### config.mk
export PLATFORM = asap7
export DESIGN_NAME = mm_stream_sequencer
export DESIGN_NICKNAME = d
export VERILOG_FILES = /design/src/rtl/mm_stream_sequencer.sv
export SDC_FILE = /design/constraint.sdc
export NUM_CORES = 1
export LEC_CHECK = 0
export BUFFER_PORTS_ARGS = -buffer_cell BUFx4_ASAP7_75t_R
export CAP_MARGIN = 20
export CORE_MARGIN = 0.5
export CORE_UTILIZATION = 36
export CORNER = TC
export CTS_CLUSTER_SIZE = 28
export DETAILED_ROUTE_END_ITERATION = 8
export PLACE_DENSITY = 0.66
export SYNTH_ARGS = -nofsm -noshare
export SYNTH_HDL_FRONTEND = slang
export SYNTH_SLANG_ARGS = --single-unit
### constraint.sdc
# times in ps, capacitances in fF
create_clock -name clk -period 300 [get_ports clk]
set_clock_uncertainty 10 [all_clocks]
set_input_delay 75 -clock clk [delete_from_list [all_inputs] [get_ports clk]]
set_output_delay 75 -clock clk [all_outputs]
set_load 2 [all_outputs]
### src/rtl/mm_stream_sequencer.sv
// Purpose: streams 18 operand nibbles into the 3x3 multiplier, pulses compute, reads back 9 products.
// Latency: 101 cycles from start to done with no stalls (OS_SETTLE=2); every output is a register.
// Backpressure: in_valid low stalls in LD_ACC, res_ready low holds res_data/res_idx in RD_OUT.
module mm_stream_sequencer #(
    parameter int OS_SETTLE = 2
) (
    input  logic       clk,
    input  logic       mr,
    input  logic       start,
    input  logic       in_valid,
    input  logic [3:0] in_data,
    output logic       in_ready,
    output logic       res_valid,
    output logic [9:0] res_data,
    output logic [3:0] res_idx,
    input  logic       res_ready,
    output logic       busy,
    output logic       done,
    output logic [3:0] mm_i,
    output logic       mm_ic,
    output logic [3:0] mm_os,
    output logic       mm_en,
    output logic       mm_mr,
    input  logic [9:0] mm_matrix
);

    localparam int SW = (OS_SETTLE > 1) ? $clog2(OS_SETTLE) : 1;
    localparam logic [SW-1:0] SETTLE_LAST = SW'(OS_SETTLE - 1);

    typedef enum logic [3:0] {
        S_IDLE,
        S_CLEAR,
        S_LD_ACC,
        S_LD_PULSE,
        S_LD_GAP,
        S_CP_PULSE,
        S_CP_GAP,
        S_RD_SET,
        S_RD_OUT,
        S_DONE
    } state_t;

    state_t        state, state_d;
    logic [4:0]    k, k_d, k_inc;
    logic [SW-1:0] settle, settle_d;
    logic [3:0]    mm_i_d, mm_os_d, res_idx_d;
    logic [9:0]    res_data_d;

    assign k_inc = k + 5'd1;

    // Next-state and next values of the datapath registers (element counter, settle timer, mm_i, mm_os, result).
    always_comb begin
        state_d    = state;
        k_d        = k;
        settle_d   = settle;
        mm_i_d     = mm_i;
        mm_os_d    = mm_os;
        res_data_d = res_data;
        res_idx_d  = res_idx;
        case (state)
            S_IDLE: begin
                if (start) begin
                    state_d = S_CLEAR;
                end
            end
            S_CLEAR: begin
                k_d     = 5'd0;
                state_d = S_LD_ACC;
            end
            S_LD_ACC: begin
                if (in_valid && in_ready) begin
                    mm_i_d  = in_data;
                    state_d = S_LD_PULSE;
                end
            end
            S_LD_PULSE: begin
                state_d = S_LD_GAP;
            end
            S_LD_GAP: begin
                if (k == 5'd17) begin
                    k_d     = 5'd0;
                    state_d = S_CP_PULSE;
                end else begin
                    k_d     = k_inc;
                    state_d = S_LD_ACC;
                end
            end
            S_CP_PULSE: begin
                state_d = S_CP_GAP;
            end
            S_CP_GAP: begin
                if (k == 5'd8) begin
                    k_d      = 5'd0;
                    settle_d = '0;
                    mm_os_d  = 4'd0;
                    state_d  = S_RD_SET;
                end else begin
                    k_d     = k_inc;
                    state_d = S_CP_PULSE;
                end
            end
            S_RD_SET: begin
                if (settle == SETTLE_LAST) begin
                    res_data_d = mm_matrix;
                    res_idx_d  = k[3:0];
                    state_d    = S_RD_OUT;
                end else begin
                    settle_d = settle + SW'(1);
                end
            end
            S_RD_OUT: begin
                if (res_ready) begin
                    if (k == 5'd8) begin
                        mm_os_d = 4'd0;
                        state_d = S_DONE;
                    end else begin
                        k_d      = k_inc;
                        settle_d = '0;
                        mm_os_d  = k_inc[3:0];
                        state_d  = S_RD_SET;
                    end
                end
            end
            S_DONE: begin
                state_d = S_IDLE;
            end
            default: begin
                state_d = S_IDLE;
            end
        endcase
    end

    // State and output registers; state-decoded outputs are registered from the next state so they
    // line up with it. mm_ic is registered from the current state instead: the strobe then rises one
    // cycle after mm_i is loaded and falls a cycle before mm_i may change again.
    always_ff @(posedge clk) begin
        if (!mr) begin
            state     <= S_IDLE;
            k         <= 5'd0;
            settle    <= '0;
            in_ready  <= 1'b0;
            res_valid <= 1'b0;
            res_data  <= 10'd0;
            res_idx   <= 4'd0;
            busy      <= 1'b0;
            done      <= 1'b0;
            mm_i      <= 4'd0;
            mm_ic     <= 1'b0;
            mm_os     <= 4'd0;
            mm_en     <= 1'b0;
            mm_mr     <= 1'b1;
        end else begin
            state     <= state_d;
            k         <= k_d;
            settle    <= settle_d;
            in_ready  <= (state_d == S_LD_ACC);
            res_valid <= (state_d == S_RD_OUT);
            res_data  <= res_data_d;
            res_idx   <= res_idx_d;
            busy      <= (state_d != S_IDLE);
            done      <= (state_d == S_DONE);
            mm_i      <= mm_i_d;
            mm_ic     <= (state == S_LD_PULSE) || (state == S_CP_PULSE);
            mm_os     <= mm_os_d;
            mm_en     <= (state_d != S_IDLE);
            mm_mr     <= (state_d == S_CLEAR);
        end
    end

endmodule

# Word-level counts from Yosys, hierarchy flattened
# Cells that the tools add are included.
# op_classes
n_eq_ne	17
n_reduce_logical	12
mux	22
n_addsub	2
# ops
cell	count
4-bit one-hot mux with 9 select lines	1
4-bit two-way mux	8
5-bit two-way mux	4
5-bit one-hot mux with 4 select lines	1
4-bit by 3-bit equality test with 1-bit output (second input constant)	4
4-bit by 2-bit equality test with 1-bit output (second input constant)	3
4-bit equality test (second input constant)	3
4-bit by 1-bit equality test with 1-bit output (second input constant)	2
4-bit one-hot mux with 2 select lines	1
4-bit nonzero test	2
2-bit inequality test (second input constant)	3
3-bit AND reduction	2
5-bit by 1-bit adder with 5-bit output (second input constant)	1
5-bit by 4-bit equality test with 1-bit output (second input constant)	1
5-bit equality test (second input constant)	1
4-bit zero test	1
1-bit two-way mux	4
2-bit AND reduction	2
4-bit AND reduction	1
3-bit two-way mux	1
1-bit one-hot mux with 3 select lines	1
3-bit nonzero test	1
2-bit two-way mux	1
2-bit nonzero test	1
3 further kinds	3
# word_totals
ff_bits	38
input_bits	19
output_inout_bits	29
elab_cells	66

# Logic depth before layout (Yosys ltp)
# logic_depth
ltp_word	5
ltp_mapped	7

# Worst setup path after synthesis
# OpenSTA, ideal clock, no wires.
# synth_timing
path_kind	reg2reg
startpoint	register k[1]
endpoint	register mm_os[0]
synth_period_minus_slack_ps	268.3
n_path_buf	2
t_arrival_ps	240.4
stages_incl_launch_ff	8
setup_slack_ps	31.7
t_required_ps	272.1
path_cell_list	DFFHQNx1 > BUFx6f > AND4x2 > AO211x2 > OA211x2 > BUFx6f > AND4x1 > OA21x2
# synth_between
elab_chain_len	4
elab_cells_between_ends	6
# synth_rtl
element	line	rtl
start, declared	44	logic [4:0] k, k_d, k_inc;
start signal, assigned	154	k <= k_d;
5-bit by 4-bit equality test with 1-bit output (*)	92, 113	
4-bit two-way mux	113	if (k == 5'd8) begin
4-bit two-way mux	112	if (res_ready) begin
4-bit one-hot mux with 2 select lines	60	case (state)
end signal, assigned	164	mm_os <= mm_os_d;
end, declared	21	output logic [3:0] mm_os,
# Mark *: on every way between the ends. The rest lies on a longest branch, timed or not. The select of a mux whose other input is x is not followed.
# A chain may end at the register's enable or synchronous reset.

# Final worst setup path
# layout_timing
startpoint	register state[2]
endpoint	register mm_os[1]
# layout_between
elab_chain_len	3
elab_cells_between_ends	7
# layout_rtl
element	line	rtl
start, declared	43	state_t state, state_d;
start signal, assigned	153	state <= state_d;
4-bit by 3-bit equality test with 1-bit output / 4-bit equality test (equally long branches)	60	
2-bit inequality test (no line) / 2-bit nonzero test (equally long branches)	n/a	
3-bit AND reduction (no line)	n/a	
# Parallel ways exist; a longest one is shown, timed or not.

==> impl_metrics.ini <==
[worst_hold_path]
hold_path.class = input port to flop
hold_start = mm_matrix[2]
min_path_cells = 2
hold_path_end = res_data[2]

[layout]
stdcell_count = 349
n_antenna_cell = 0
layout-drive-gt1-share_pct = 44.9
regArea_um2 = 11.1
area_delta_synth_final_pct = 26.1
multi_input_area_um2 = 14.6
final_area_um2 = 36.5
nets = 301
nFillCells = 420

[sta]
rsz0062_at_grt = no
max_freq_ghz = 3.55
hold_violations = 0
drv_slew = 0
setup_ws_ps = 18.3
fin_crit_sh_pct = 93.9
tightest_slew_ps = 105
tns_ps = 0
setup_violations = 0
min_period_ps = 282
slew_headroom_pct = 67.3

[clock_network]
hold_buffers = 0
tritoncts = built
cts_num_sinks = 38
clockBufferDepth = 2
clk_pin_slew_ps = 38
cts_buffers = 5
clock-root-buffer = BUFx2
htree_levels = 2
clk_latency_ps = 54

[route]
drc = 0
drtPass1Iterations = 3
drt-wirelength-per-cell_um = 1.66
num_vias = 2260
post_drt_via_cell_ratio = 6.48
ant_nets = 0
finalWirelength_um = 578
detail_route.iter0.violations = 50

[setup_path]
r2r-start = state[2]
crit_path_end_kind = flop
worst_path_largest_cell_delay_ps = 85
path_buf_inv = 1
r2r_cells = 6
required_ps = 334
cp_top_family = flip-flops
r2r_end = mm_os[1]
startpoint_type = flop
reg2reg_slack_ps = 18
worstPathArrival_ps = 316
critical_path_class = flop to flop
path_cells = AND2x4 > AND3x1 > OA211x2 > BUFx3 > NOR2x1 > OA21x2
critPathSlowestCell = DFFHQNx2
cp_max_fo = 8

[die]
die_area_um2 = 99.2
core_area_um2 = 79.4
initial_core_util_pct = 36.4
ios = 48
die-height_um = 9.96
rows = 33
die_x_um = 9.96

[synth]
synth-seq-cells = 38
yosysMostFrequentCell = INVx1
synthTopCellsByCount = INVx1, DFFHQNx1, AO21x1, OA211x2, AND4x1
ys_seq_area_share_pct = 38.3
synth_cell_types = 34
synthArstFlopShare_pct = 0
syn_nets = 250
ys.flop_type = DFFHQNx1
synth_top_area_share_pct = 38.3
synth.avg_cell_area_um2 = 0.125
syn_area_um2 = 28.9
yosys.area.top_type = DFFHQNx1
postSynthCellCount = 231
ys.warnings.count = 1
ys_top_cells_by_area = DFFHQNx1, OA211x2, AO21x1

[placement]
placed_cells = 341
gp_congestion = 0.529
numPortBuffers = 47
placed_area_um2 = 35.3
dp_hpwl_um = 420
post-place-ws_ps = 11.8

[global_routing]
grt_max_degree = 37
grtUsageTotal_pct = 7.45
grt_pass1_vias = 2135
grt_pass1_wl_um = 952
grt_overflow = 0

[power]
power_mw = 0.308
power_density_nw_per_um2 = 8450
p_leak_nw = 39.9
ir_drop_v = 0.00217

[outcome]
status = completed

[flow_run]
drv_cap = 0
placed cells by master (no fill, tap or decap), types with 2 or more instances in the layout:
| cell | synthesis | layout |
|---|---|---|
| NOR2x1 | 6 | 6 |
| AO21x1 | 23 | 23 |
| OA211x2 | 23 | 23 |
| BUFx3 | 3 | 12 |
| AO22x1 | 2 | 2 |
| AOI211x1 | 2 | 2 |
| BUFx2 | 9 | 5 |
| OR2x2 | 4 | 4 |
| OR3x1 | 7 | 7 |
| AO221x1 | 4 | 4 |
| INVx1 | 41 | 41 |
| AND4x1 | 11 | 11 |
| XOR2x2 | 2 | 2 |
| AND2x2 | 9 | 9 |
| AND3x1 | 10 | 10 |
| NAND2x1 | 7 | 7 |
| DFFHQNx1 | 38 | 37 |
| OA21x2 | 10 | 10 |
| OA31x2 | 2 | 2 |
| BUFx4 | 0 | 47 |
| XNOR2x2 | 2 | 2 |
cell type report:
cell class / count / area share, %
repair buffers: 59 / 16.0
clock buffers: 8 / 3.08
well taps: 66 / 5.28
multi-input cells: 136 / 40.1
inverters: 42 / 5.08
flip-flops and latches: 38 / 30.4
sequential cells by signal, indices dropped and copies added (netlist names):
name and flops:
state 4, res_valid 1, mm_en 1, mm_mr 1, mm_i 4, res_idx 4, settle 1, res_data 10
k 5, in_ready 1, mm_os 4, done 1, mm_ic 1
cells by family after synthesis:
| group | Yosys count | synth area share [%] |
|---|---|---|
| simple gates | 61 | 20.0 |
| buf+inv | 57 | 11.1 |
| flops | 38 | 38.3 |
| xor+xnor | 4 | 2.22 |
| compound gates | 71 | 28.3 |
power by group:
part | internal (mW) | switching, mW | leakage (nW)
Sequential | 0.151 | 0.00143 | 8.39
Combinational | 0.0177 | 0.0146 | 30.0
Clock | 0.0699 | 0.0534 | 1.50
Total | 0.239 | 0.0694 | 39.9
what timing repair did:
item | 4_1_cts | 5_1_grt
setup buffers | 0 | 0
resized for setup | 0 | 1
setup endpoints to repair | 0 | 2
stage by stage:
stage / util [%] / hold WS, ps
2_1_floorplan: - / 63.8
3_3_place_gp: 44.5 / 66.9
3_5_place_dp: 44.5 / 66.7
4_1_cts: 45.9 / 41.4
5_1_grt: 45.9 / 40.0
6_report: 45.9 / 43.0
worst register-to-register path, delay by kind of cell, from the launching register on:
kind,cells,stage delay [ps]
AOI/OAI and AO/OA,2,73
buffers and inverters,1,27
DFF,1,85
and+or+nand+nor,3,76
layer usage:
metal	vias up	wire, um	track usage, %
M1	901	-	-
M2	1192	225	17.2
M3	135	281	14.5
M4	32	52	2.39
M5	0	18	2.18
M6	0	0	0
M7	-	0	0
worst max path at each step:
stage / from / to / depth (start not counted)
2_1_floorplan: k[1] / mm_os[0] / 7
3_3_place_gp: state[2] / mm_os[0] / 5
3_5_place_dp: state[2] / mm_os[3] / 5
4_1_cts: state[2] / mm_os[3] / 5
5_1_grt: state[2] / mm_os[1] / 6
6_report: state[2] / mm_os[1] / 6
Power figures use the tool's default switching activity.
